<file path="config.mk">
export PLATFORM = asap7
export DESIGN_NAME = multi_debounce_flat
export DESIGN_NICKNAME = d
export VERILOG_FILES = /design/src/rtl/multi_debounce_if.sv /design/src/rtl/multi_debounce.sv /design/src/flat_wrapper.sv
export SDC_FILE = /design/constraint.sdc
export NUM_CORES = 1
export LEC_CHECK = 0
export BUFFER_PORTS_ARGS = -buffer_cell BUFx2_ASAP7_75t_R
export CAP_MARGIN = 40
export CORE_MARGIN = 2
export CORE_UTILIZATION = 55
export CORNER = BC
export CTS_BUF_LIST = BUFx4_ASAP7_75t_R BUFx8_ASAP7_75t_R BUFx16f_ASAP7_75t_R
export CTS_CLUSTER_DIAMETER = 20
export DETAILED_ROUTE_END_ITERATION = 10
export PLACE_DENSITY_LB_ADDON = 0.05
export SLEW_MARGIN = 15
export SYNTH_ARGS = -nofsm -noshare
export SYNTH_HDL_FRONTEND = slang
export SYNTH_SLANG_ARGS = --single-unit
export TNS_END_PERCENT = 10
</file>
<file path="constraint.sdc">
# times in ps, capacitances in fF
create_clock -name clk_i -period 272 [get_ports clk_i]
set_input_delay 68 -clock clk_i [delete_from_list [all_inputs] [get_ports clk_i]]
set_output_delay 68 -clock clk_i [all_outputs]
set_load 0.5 [all_outputs]
</file>
<file path="src/rtl/multi_debounce_if.sv">
// Signal bundle for the multi-channel debouncer.
// The master drives the switch/control side; the slave is the debouncer.
interface multi_debounce_if #(
    parameter int CH = 4
);
    logic [CH-1:0] sw_i;
    logic [1:0]    mode_i;
    logic [CH-1:0] irq_en_i;
    logic [CH-1:0] irq_clr_i;
    logic [CH-1:0] stable_o;
    logic [CH-1:0] pulse_o;
    logic [CH-1:0] long_o;
    logic [CH-1:0] irq_stat_o;
    logic          irq_o;

    modport master (
        output sw_i,
        output mode_i,
        output irq_en_i,
        output irq_clr_i,
        input  stable_o,
        input  pulse_o,
        input  long_o,
        input  irq_stat_o,
        input  irq_o
    );

    modport slave (
        input  sw_i,
        input  mode_i,
        input  irq_en_i,
        input  irq_clr_i,
        output stable_o,
        output pulse_o,
        output long_o,
        output irq_stat_o,
        output irq_o
    );
endinterface

</file>
<file path="src/rtl/multi_debounce.sv">
// Multi-channel switch debouncer with edge pulses, long-press
// detection and sticky per-channel interrupt status.
module multi_debounce #(
    parameter int CH          = 4,
    parameter int CNT_W       = 14,
    parameter int SYNC_STAGES = 2,
    parameter int LONG_TICKS  = 200,
    parameter bit ACTIVE_HIGH = 1'b0
) (
    input  logic            clk_i,
    input  logic            resetn_i,
    multi_debounce_if.slave bus
);

    localparam logic [7:0] LT = 8'(LONG_TICKS);

    logic [1:0]       rst_q;
    logic             rst_n;
    logic [CH-1:0]    sync_q [SYNC_STAGES];
    logic [CH-1:0]    sync;
    logic [CNT_W-1:0] pre_q;
    logic             tick;

    logic [CH-1:0] stable_q;
    logic [CH-1:0] pulse_q;
    logic [CH-1:0] long_q;
    logic [CH-1:0] stat_q;

    logic [CH-1:0] upd;
    logic [CH-1:0] pulse_d;
    logic [CH-1:0] long_d;
    logic [CH-1:0] stat_d;

    // Reset asserts at once but releases two edges later.
    always_ff @(posedge clk_i or negedge resetn_i) begin
        if (!resetn_i) begin
            rst_q <= '0;
        end else begin
            rst_q <= {rst_q[0], 1'b1};
        end
    end

    assign rst_n = rst_q[1];

    always_ff @(posedge clk_i or negedge rst_n) begin
        if (!rst_n) begin
            for (int s = 0; s < SYNC_STAGES; s++) begin
                sync_q[s] <= '0;
            end
        end else begin
            sync_q[0] <= bus.sw_i;
            for (int s = 1; s < SYNC_STAGES; s++) begin
                sync_q[s] <= sync_q[s-1];
            end
        end
    end

    assign sync = sync_q[SYNC_STAGES-1];

    always_ff @(posedge clk_i or negedge rst_n) begin
        if (!rst_n) begin
            pre_q <= '0;
        end else begin
            pre_q <= pre_q + CNT_W'(1);
        end
    end

    assign tick = &pre_q;

    for (genvar i = 0; i < CH; i++) begin : g_ch
        logic [CNT_W-1:0] cnt_q;
        logic [7:0]       lcnt_q;
        logic             differ;
        logic             expire;
        logic             pressed;
        logic             lstep;
        logic             sel;

        assign differ  = sync[i] ^ stable_q[i];
        assign expire  = differ && (&cnt_q);
        assign pressed = (stable_q[i] == ACTIVE_HIGH);
        assign lstep   = pressed && tick && (lcnt_q != LT);

        always_ff @(posedge clk_i or negedge rst_n) begin
            if (!rst_n) begin
                cnt_q <= '0;
            end else if (!differ || expire) begin
                cnt_q <= '0;
            end else begin
                cnt_q <= cnt_q + CNT_W'(1);
            end
        end

        // Saturates at LT so a held press reports only once.
        always_ff @(posedge clk_i or negedge rst_n) begin
            if (!rst_n) begin
                lcnt_q <= '0;
            end else if (!pressed) begin
                lcnt_q <= '0;
            end else if (lstep) begin
                lcnt_q <= lcnt_q + 8'd1;
            end
        end

        always_comb begin
            sel = 1'b0;
            unique case (bus.mode_i)
                2'b00:   sel = sync[i];
                2'b01:   sel = !sync[i];
                2'b10:   sel = 1'b1;
                default: sel = 1'b0;
            endcase
        end

        assign upd[i]     = expire;
        assign pulse_d[i] = expire && sel;
        assign long_d[i]  = lstep && (lcnt_q == LT - 8'd1);
    end

    // Set has priority over a same-cycle clear.
    assign stat_d = ((pulse_q | long_q) & bus.irq_en_i)
                  | (stat_q & ~bus.irq_clr_i);

    always_ff @(posedge clk_i or negedge rst_n) begin
        if (!rst_n) begin
            stable_q <= '0;
            pulse_q  <= '0;
            long_q   <= '0;
            stat_q   <= '0;
        end else begin
            stable_q <= stable_q ^ upd;
            pulse_q  <= pulse_d;
            long_q   <= long_d;
            stat_q   <= stat_d;
        end
    end

    assign bus.stable_o   = stable_q;
    assign bus.pulse_o    = pulse_q;
    assign bus.long_o     = long_q;
    assign bus.irq_stat_o = stat_q;
    assign bus.irq_o      = |stat_q;

endmodule

</file>
<file path="src/flat_wrapper.sv">
// flat-port wrapper written by rule: the top's interface ports become plain ports
module multi_debounce_flat 
#(
    parameter int CH          = 4,
    parameter int CNT_W       = 14,
    parameter int SYNC_STAGES = 2,
    parameter int LONG_TICKS  = 200,
    parameter bit ACTIVE_HIGH = 1'b0
)
  (clk_i, resetn_i, bus_sw_i, bus_mode_i, bus_irq_en_i, bus_irq_clr_i, bus_stable_o, bus_pulse_o, bus_long_o, bus_irq_stat_o, bus_irq_o);
  multi_debounce_if #(.CH(CH)) bus_i ();
  input  logic clk_i;
  input  logic resetn_i;
  input wire logic [$bits(bus_i.sw_i)-1:0] bus_sw_i;
  input wire logic [$bits(bus_i.mode_i)-1:0] bus_mode_i;
  input wire logic [$bits(bus_i.irq_en_i)-1:0] bus_irq_en_i;
  input wire logic [$bits(bus_i.irq_clr_i)-1:0] bus_irq_clr_i;
  output wire logic [$bits(bus_i.stable_o)-1:0] bus_stable_o;
  output wire logic [$bits(bus_i.pulse_o)-1:0] bus_pulse_o;
  output wire logic [$bits(bus_i.long_o)-1:0] bus_long_o;
  output wire logic [$bits(bus_i.irq_stat_o)-1:0] bus_irq_stat_o;
  output wire logic [$bits(bus_i.irq_o)-1:0] bus_irq_o;
  assign bus_i.sw_i = bus_sw_i;
  assign bus_i.mode_i = bus_mode_i;
  assign bus_i.irq_en_i = bus_irq_en_i;
  assign bus_i.irq_clr_i = bus_irq_clr_i;
  assign bus_stable_o = bus_i.stable_o;
  assign bus_pulse_o = bus_i.pulse_o;
  assign bus_long_o = bus_i.long_o;
  assign bus_irq_stat_o = bus_i.irq_stat_o;
  assign bus_irq_o = bus_i.irq_o;
  multi_debounce #(.CH(CH), .CNT_W(CNT_W), .SYNC_STAGES(SYNC_STAGES), .LONG_TICKS(LONG_TICKS), .ACTIVE_HIGH(ACTIVE_HIGH)) u_core (.clk_i(clk_i), .resetn_i(resetn_i), .bus(bus_i));
endmodule
</file>
==> impl_metrics.json, run 1 <==
{
  "syn_area_sq_um": 89.1,
  "cpPeakStageDelay_ps": 72,
  "clock_sinks": 128,
  "hpwl_microns": 1070,
  "routed-via-count": 5711,
  "core_area_sq_um": 157,
  "min_path_type": "in -> reg",
  "synth_common_cells": "DFFASRHQNx1 (128), AND3x1 (65), INVx1 (65), NAND2x1 (37), OR3x1 (36)",
  "worst_pin_slew_ps": 154,
  "m2_length_microns": 553,
  "ctsHtreeMaxLevel": 4,
  "viasPerCell": 6.77,
  "reg2reg_depth": 5,
  "rows": 46,
  "wirelength_microns": 1490,
  "hold_viol": 0,
  "crit_slowest_cell": "DFFASRHQNx1",
  "r2r_slack_ps": 27,
  "fin_ws_ps": 12.2,
  "dieArea_sq_um": 280,
  "synth_cells": 554,
  "ctsResizeCount": 0,
  "ys_types": 29,
  "irDropWorstVdd_mv": 5.50,
  "pwr_density_cell_nw_per_um2": 13900,
  "cts_setup_buffers": 0,
  "max_slew_margin_pct": 51.8,
  "dp_slack_ps": 34.0,
  "holdPathEnd": "u_core.bus.irq_stat_o[2]",
  "ant_nets": 0,
  "avgRoutedWirePerCell_microns": 1.77,
  "die_h_microns": 16.7,
  "synth_area_leaders": "DFFASRHQNx1 (54%), AND3x1 (6.4%), XOR2x2 (4.7%), NAND2x1 (3.6%), OR3x1 (3.5%)",
  "rsz0062_at_grt": "no",
  "avgSynthCellArea_sq_um": 0.161,
  "outcome": "finished clean",
  "die_w_microns": 16.7,
  "setup_tns_ps": 0,
  "maxSlewViolCount": 0,
  "worstHoldPathCells": 3,
  "async_flop_share_pct": 100,
  "synth_flop_cell": "DFFASRHQNx1",
  "grt_pass1_vias": 5272,
  "place_congestion": 0.558,
  "crit_type": "reg -> out",
  "firstDrtPassIters": 4,
  "m4_length_microns": 127,
  "startpoint_type": "register",
  "cp.arrival_ps": 192,
  "clk_pin_slew_ps": 12,
  "cp_data_required_time_ps": 204,
  "drv_cap": 0,
  "post-synth-top-area-cell": "DFFASRHQNx1",
  "wl_m3_microns": 788,
  "leakagePower_nw": 50.1,
  "fin_crit_ps": 260,
  "regArea_sq_um": 48.5,
  "min_from": "bus_irq_clr_i[2]",
  "drive_gt1_share_pct": 25.0,
  "grt_max_degree": 53,
  "nFillCells": 774,
  "synth-seq-area-share_pct": 54.5,
  "setup_violations": 0,
  "clock_latency_ps": 80,
  "clock.fmax_mhz": 3850,
  "route.detailed.drc": 0,
  "r2r_end": "u_core.g_ch[1].cnt_q[5]",
  "finalCritPeriodShare_pct": 95.5,
  "numCtsBuffers": 17,
  "finalNetCount": 755,
  "initial_core_util_pct": 56.8,
  "root_buffer": "BUFx4",
  "path_delay_family": "flip-flops",
  "drtIter0Drc": 221,
  "port_buffers": 32,
  "yosysMostFrequentCell": "DFFASRHQNx1",
  "r2r_start": "u_core.g_ch[1].cnt_q[0]",
  "power.total_mw": 1.48,
  "cts.path.max_buffers": 2,
  "multi_input_area_sq_um": 36.9,
  "yosys_warnings": 1,
  "ios": 33,
  "crit_fanout": 13,
  "antennaDiodeCount": 0,
  "synthToLayoutAreaGrowth_pct": 20.0,
  "synth_top_area_share_pct": 54.5,
  "grt_overflow": 0,
  "track_usage_pct": 6.63,
  "cts_tree": "built",
  "synth-seq-cells": 128,
  "clock-skew-final_ps": 6.32,
  "ctsHoldBuffers": 9,
  "path_buf_inv": 2,
  "grt_pass1_wl_microns": 2460,
  "crit_path_end_kind": "primary output",
  "path_cells": "INVx1, BUFx2"
}
-- layer usage --
| metal | track usage, % | share of wire (%) | vias to the layer above |
|---|---|---|---|
| M1 | - | - | 2155 |
| M2 | 14.9 | 37 | 3226 |
| M3 | 13.5 | 53 | 303 |
| M4 | 2.27 | 8.5 | 27 |
| M5 | 1.64 | 1.5 | 0 |
| M6 | 0 | 0 | 0 |
| M7 | 0 | 0 | - |
-- report_power, final --
| part | total [mW] | internal (mW) | leakage [nW] | switching [mW] |
|---|---|---|---|---|
| combinational | 0.0672 | 0.0224 | 30.6 | 0.0447 |
| clock | 0.986 | 0.633 | 6.37 | 0.353 |
| sequential | 0.431 | 0.421 | 13.1 | 0.00931 |
-- how the worst max path moves through the flow --
stage,startpoint,end,slack (ps),cells after the start
finish,u_core.bus.stable_o[1],bus_stable_o[1],12,2
global route,u_core.bus.stable_o[1],bus_stable_o[1],3,2
CTS,u_core.bus.stable_o[1],bus_stable_o[1],11,2
detailed placement,u_core.g_ch[1].cnt_q[0],u_core.g_ch[1].cnt_q[13],34,5
global placement,u_core.g_ch[1].cnt_q[0],u_core.g_ch[1].cnt_q[13],38,5
floorplan,u_core.g_ch[1].cnt_q[0],u_core.g_ch[1].cnt_q[13],42,6
-- sequential cells by signal, indices dropped and copies added (netlist names) --
register and cells:
u_core.pre_q 14, u_core.g_ch.lcnt_q 32, u_core.sync 4, u_core.bus.pulse_o 4, u_core.bus.irq_stat_o 4, u_core.bus.long_o 4, u_core.rst_q 2, u_core.bus.stable_o 4
u_core.sync_q 4, u_core.g_ch.cnt_q 56
-- kinds of logic (layout without fill, tap and decap cells) --
family,count (synthesis),in the layout,synth area share [%]
AND/OR/NAND/NOR,250,250,26.0
flip-flops,128,128,54.5
buffers and inverters,75,145,4.09
AO/OA/AOI/OAI,67,67,9.43
XOR/XNOR,33,33,5.94
other,1,129,0.0491
-- layout make-up --
type	instances	share of cell area, %
multi-input cells	350	34.5
flip-flops and latches	128	45.4
well taps	92	2.51
clock inverters	13	0.996
inverters	65	2.69
tie cells	129	5.28
repair buffers	48	3.40
clock buffers	19	5.23
-- per-stage QoR --
step / cells / util [%] / area [sq um] / hold slack, ps
after global placement: 801 / 63.3 / 99.4 / 31.3
after detailed placement: 801 / 63.3 / 99.4 / 31.4
final: 844 / 68.1 / 107 / 6.48
after floorplan: 682 / - / 94.7 / 30.8
after global routing: 844 / 68.1 / 107 / 2.93
after CTS: 842 / 68.0 / 107 / 0.528
-- worst min-delay path, cell delays in order --
cell    delay [ps]
BUFx2           10
INVx1            4
AO21x1          14
-- cell usage in the layout, fill, tap and decap left out, types with 3 or more instances in the layout --
| master | synthesis | final |
|---|---|---|
| NAND2x1 | 37 | 37 |
| DFFASRHQNx1 | 128 | 128 |
| INVx1 | 65 | 64 |
| BUFx2 | 9 | 43 |
| OAI21x1 | 19 | 19 |
| OR3x4 | 3 | 3 |
| TIEHIx1 | 1 | 129 |
| XOR2x2 | 26 | 26 |
| OA211x2 | 4 | 4 |
| AO21x1 | 15 | 15 |
| AO31x2 | 8 | 8 |
| BUFx3 | 0 | 4 |
| NOR2x1 | 11 | 11 |
| OA21x2 | 12 | 12 |
| AND5x1 | 7 | 7 |
| AND4x1 | 15 | 15 |
| OR4x1 | 17 | 17 |
| INVx3 | 0 | 4 |
| INVx4 | 0 | 6 |
| AND2x2 | 26 | 26 |
| OR2x2 | 17 | 17 |
| OR3x1 | 36 | 36 |
| XNOR2x2 | 7 | 7 |
| AND3x1 | 65 | 65 |
| BUFx16f | 0 | 16 |
| OR5x1 | 13 | 13 |
| AOI21x1 | 5 | 5 |
(Power assumes the default switching activity.)
==> inputs of run 2 (changes only) <==
Settings changed: BUFFER_PORTS_ARGS -buffer_cell BUFx2_ASAP7_75t_R to -buffer_cell BUFx4_ASAP7_75t_R.
==> run 2 against run 1 <==
First-iteration DRC count up 8.6%. Non-clock buffer count down 3. Total power down 2.1%. Highest routed layer unchanged. Register-to-register slack about the same. Worst setup slack worse by 2.0 ps. Sequential power about the same.
==> impl_metrics.json, run 2 (synthesized netlist as in run 1, its figures left out) <==
{
  "place_congestion": 0.555,
  "crit_fanout": 12,
  "max_slew_margin_pct": 69.5,
  "ctsHtreeMaxLevel": 4,
  "hpwl_microns": 1040,
  "crit_type": "reg -> out",
  "min_path_type": "in -> reg",
  "drive_gt1_share_pct": 24.6,
  "routed-via-count": 5715,
  "r2r_end": "u_core.g_ch[0].lcnt_q[7]",
  "crit_path_end_kind": "primary output",
  "grt_overflow": 0,
  "dieArea_sq_um": 280,
  "rows": 46,
  "hold_viol": 0,
  "firstDrtPassIters": 4,
  "wl_m3_microns": 753,
  "viasPerCell": 6.80,
  "reg.largest.list": "u_core.g_ch.cnt_q: 56 flops, u_core.g_ch.lcnt_q: 32 flops, u_core.pre_q: 14 flops",
  "maxSlewViolCount": 0,
  "worst_pin_slew_ps": 97.5,
  "avgRoutedWirePerCell_microns": 1.75,
  "setup_tns_ps": 0,
  "clock-skew-final_ps": 6.51,
  "cts_tree": "built",
  "antennaDiodeCount": 0,
  "route.detailed.drc": 0,
  "drtIter0Drc": 240,
  "outcome": "finished clean",
  "worstHoldPathCells": 2,
  "regMostFlops": "u_core.g_ch.cnt_q",
  "dp_slack_ps": 33.0,
  "core_area_sq_um": 157,
  "fin_crit_ps": 262,
  "port_buffers": 32,
  "crit_path_start": "u_core.bus.stable_o[3]",
  "finalNetCount": 752,
  "largest_reg_flops": 56,
  "clk_pin_slew_ps": 11,
  "wirelength_microns": 1470,
  "ant_nets": 0,
  "startpoint_type": "register",
  "numCtsBuffers": 17,
  "ios": 33,
  "clock_sinks": 128,
  "final_core_util_pct": 68.5,
  "ctsResizeCount": 0,
  "pwr_density_cell_nw_per_um2": 13500,
  "r2r_start": "u_core.pre_q[0]",
  "rsz0062_at_grt": "no",
  "grt_pass1_wl_microns": 2480,
  "die_w_microns": 16.7,
  "grt_max_degree": 60,
  "drv_cap": 0,
  "layout_commonest_cell": "TIEHIx1",
  "leakagePower_nw": 51.2,
  "finalCritPeriodShare_pct": 96.2,
  "fin_ws_ps": 10.2,
  "grt_pass1_vias": 5261,
  "holdPathEnd": "u_core.sync_q[4]",
  "m4_length_microns": 124,
  "m2_length_microns": 571,
  "clock.fmax_mhz": 3820,
  "min_from": "bus_sw_i[0]",
  "initial_core_util_pct": 56.8,
  "setup_violations": 0,
  "reg2reg_depth": 5,
  "cp_data_required_time_ps": 204,
  "synthToLayoutAreaGrowth_pct": 20.8,
  "r2r_slack_ps": 25,
  "clock_latency_ps": 80,
  "die_h_microns": 16.7,
  "track_usage_pct": 6.62,
  "layout_common_cells": "TIEHIx1 (129), DFFASRHQNx1 (128), AND3x1 (65)",
  "cts.path.max_buffers": 2,
  "cp.arrival_ps": 194,
  "root_buffer": "BUFx4",
  "irDropWorstVdd_mv": 7.94
}
-- run 2: layer usage --
layer / vias to the layer above / share of wire [%] / global-route usage [%]
M1: 2148 / - / -
M2: 3250 / 39 / 15.5
M3: 284 / 51 / 13.1
M4: 33 / 8.4 / 2.20
M5: 0 / 1.4 / 1.51
M6: 0 / 0 / 0
M7: - / 0 / 0
-- run 2: worst max-delay path, stage by stage, from the launching register on --
cell and delay (ps):
DFFASRHQNx1 70, INVx1 22, BUFx4 22
-- run 2: worst max path at each step --
stage / end / slack [ps] / depth (start not counted)
4_1_cts: bus_stable_o[1] / 6 / 2
2_1_floorplan: u_core.g_ch[1].cnt_q[13] / 42 / 6
3_5_place_dp: u_core.g_ch[0].lcnt_q[7] / 33 / 5
3_3_place_gp: u_core.g_ch[1].cnt_q[13] / 38 / 5
5_1_grt: bus_stable_o[3] / 2 / 2
6_report: bus_stable_o[3] / 10 / 2
-- run 2: through the flow --
stage	hold WS (ps)	std cells	area, sq um	power (mW)
final	4.63	840	108	1.45
after global routing	1.64	840	108	1.50
after CTS	4.31	837	107	1.46
after detailed placement	31.5	800	100	0.505
after global placement	31.4	800	100	0.505
after floorplan	30.8	682	94.7	0.492
-- run 2: repair_timing --
| item | 4_1_cts | 5_1_grt |
|---|---|---|
| setup endpoints to repair | 0 | 1 |
| hold buffers | 6 | 0 |
| setup buffers | 0 | 3 |
| endpoints found under the hold margin | 6 | 0 |
-- run 2: power breakdown --
part | total [mW] | internal (mW) | switching (mW)
registers | 0.431 | 0.421 | 0.00928
clock network | 0.954 | 0.601 | 0.353
logic | 0.0682 | 0.0239 | 0.0442
total | 1.45 | 1.05 | 0.406
-- run 2: cell type report --
class                      instances  area [sq um]
multi-input combinational        350          36.9
clock buffer                      17          5.23
sequential                       128          48.5
fill                             797          49.4
timing repair buffer              45          4.43
inverter                          65          2.87
tie                              129          5.64
tap                               92          2.68
clock inverter                    14          1.33
==> inputs of run 3 (changes only) <==
Settings changed: CORE_UTILIZATION 55 to 60.
Clock period 272 ps to 315 ps, I/O delays scaled along.
==> run 3 against run 2 <==
First-iteration DRC count fell by 16%. Global-route usage rose by 0.34 points. Sequential power fell by 14%. Die area down 6.4%. Via count up 1.6%. Critical path type unchanged. Largest cell class unchanged.
==> impl_metrics.json, run 3 (synthesized netlist as in run 1, its figures left out) <==
{
  "outcome": "finished clean",
  "rsz0062_at_grt": "no",
  "layout_common_cells": "TIEHIx1 (129), DFFASRHQNx1 (128), AND3x1 (65)",
  "min_from": "bus_sw_i[0]",
  "numCtsBuffers": 17,
  "placed_cell_area_sq_um": 100,
  "wirelength_microns": 1460,
  "path_buf_inv": 2,
  "reg2reg_depth": 5,
  "track_usage_pct": 6.97,
  "r2r_end": "u_core.g_ch[0].lcnt_q[7]",
  "finalInstanceArea_sq_um": 107,
  "final_core_util_pct": 74.4,
  "rows": 44,
  "ctsResizeCount": 0,
  "ctsHtreeMaxLevel": 4,
  "dp_slack_ps": 77.4,
  "grt_pass1_vias": 5326,
  "crit_slowest_cell": "DFFASRHQNx1",
  "maxSlewViolCount": 0,
  "setup_violations": 0,
  "cts_tree": "built",
  "die_h_microns": 16.2,
  "dieArea_sq_um": 262,
  "regMostFlops": "u_core.g_ch.cnt_q",
  "leakagePower_nw": 50.6,
  "place_congestion": 0.568,
  "cp_data_required_time_ps": 236,
  "largest_reg_flops": 56,
  "ios": 33,
  "initial_core_util_pct": 62.0,
  "finalCritPeriodShare_pct": 87.2,
  "ant_nets": 0,
  "startpoint_type": "register",
  "worstHoldPathCells": 1,
  "crit_type": "reg -> out",
  "finalNetCount": 745,
  "clock_sinks": 128,
  "setup_tns_ps": 0,
  "reg.largest.list": "u_core.g_ch.cnt_q: 56 flops, u_core.g_ch.lcnt_q: 32 flops, u_core.pre_q: 14 flops",
  "max_slew_margin_pct": 71.4,
  "ctsHoldBuffers": 1,
  "holdPathEnd": "u_core.sync_q[4]",
  "grt_overflow": 0,
  "min_path_type": "in -> reg",
  "clk_pin_slew_ps": 11,
  "fin_ws_ps": 40.3,
  "synthToLayoutAreaGrowth_pct": 20.1,
  "hpwl_microns": 1030,
  "clock-skew-final_ps": 6.82,
  "drv_cap": 0,
  "r2r_slack_ps": 70,
  "crit_path_end_kind": "primary output",
  "firstDrtPassIters": 4,
  "irDropWorstVdd_mv": 3.73,
  "cpPeakStageDelay_ps": 71,
  "clock.fmax_mhz": 3640,
  "routed-via-count": 5809,
  "crit_fanout": 13,
  "cts.path.max_buffers": 2,
  "hold_slack_ps": 3.82,
  "r2r_start": "u_core.pre_q[0]",
  "route.detailed.drc": 0,
  "path_cells": "INVx1, BUFx4",
  "avgRoutedWirePerCell_microns": 1.76,
  "layout_commonest_cell": "TIEHIx1",
  "root_buffer": "BUFx4",
  "path_delay_family": "flip-flops",
  "grt_max_degree": 54,
  "cts_setup_buffers": 0,
  "clock_latency_ps": 80,
  "grt_pass1_wl_microns": 2420,
  "hold_viol": 0,
  "worst_pin_slew_ps": 91.5,
  "antennaDiodeCount": 0,
  "pwr_density_cell_nw_per_um2": 11800,
  "drive_gt1_share_pct": 24.0,
  "core_area_sq_um": 144,
  "drtIter0Drc": 201,
  "die_w_microns": 16.2,
  "port_buffers": 32,
  "fin_crit_ps": 275,
  "viasPerCell": 7.00,
  "cp.arrival_ps": 196
}
## run 3: changes by cell type in the layout (fill, tap and decap cells not counted), moves of 2 or more
cell | previous run | this run
BUFx3 | 5 | 1
INVx2 | 3 | 7
BUFx2 | 6 | 3
BUFx4 | 33 | 35
INVx3 | 6 | 4
INVx4 | 3 | 1
## run 3: worst max path at each step
stage / startpoint / to / slack (ps) / depth (start not counted)
floorplan: u_core.rst_q[1] / u_core.bus.irq_stat_o[0] / 41 / 1
global placement: u_core.g_ch[1].cnt_q[0] / u_core.g_ch[1].cnt_q[13] / 81 / 5
detailed placement: u_core.pre_q[0] / u_core.g_ch[0].lcnt_q[7] / 77 / 5
CTS: u_core.bus.stable_o[1] / bus_stable_o[1] / 37 / 2
global route: u_core.bus.stable_o[1] / bus_stable_o[1] / 30 / 2
finish: u_core.bus.stable_o[1] / bus_stable_o[1] / 40 / 2
## run 3: layout make-up
| type | count | area (sq um) |
|---|---|---|
| Multi-Input combinational cell | 350 | 36.9 |
| Sequential cell | 128 | 48.5 |
| Tap cell | 88 | 2.57 |
| Fill cell | 691 | 36.8 |
| Clock inverter | 12 | 0.816 |
| Inverter | 65 | 2.87 |
| Timing Repair Buffer | 38 | 4.04 |
| Tie cell | 129 | 5.64 |
| Clock buffer | 20 | 5.61 |
## run 3: where the power goes
part / switching, mW / internal, mW
Combinational: 0.0383 / 0.0213
Clock: 0.288 / 0.541
Sequential: 0.00815 / 0.364
## run 3: through the flow
step / power [mW] / std cells
final: 1.26 / 830
after global routing: 1.29 / 830
after CTS: 1.27 / 828
after detailed placement: 0.438 / 795
after global placement: 0.435 / 794
after floorplan: 0.425 / 682
## run 3: routing by layer
| metal | global-route usage [%] | wire length [microns] | vias up |
|---|---|---|---|
| M1 | - | - | 2135 |
| M2 | 15.0 | 542 | 3317 |
| M3 | 14.6 | 767 | 308 |
| M4 | 2.43 | 117 | 49 |
| M5 | 1.92 | 29 | 0 |
| M6 | 0 | 0 | 0 |
| M7 | 0 | 0 | - |
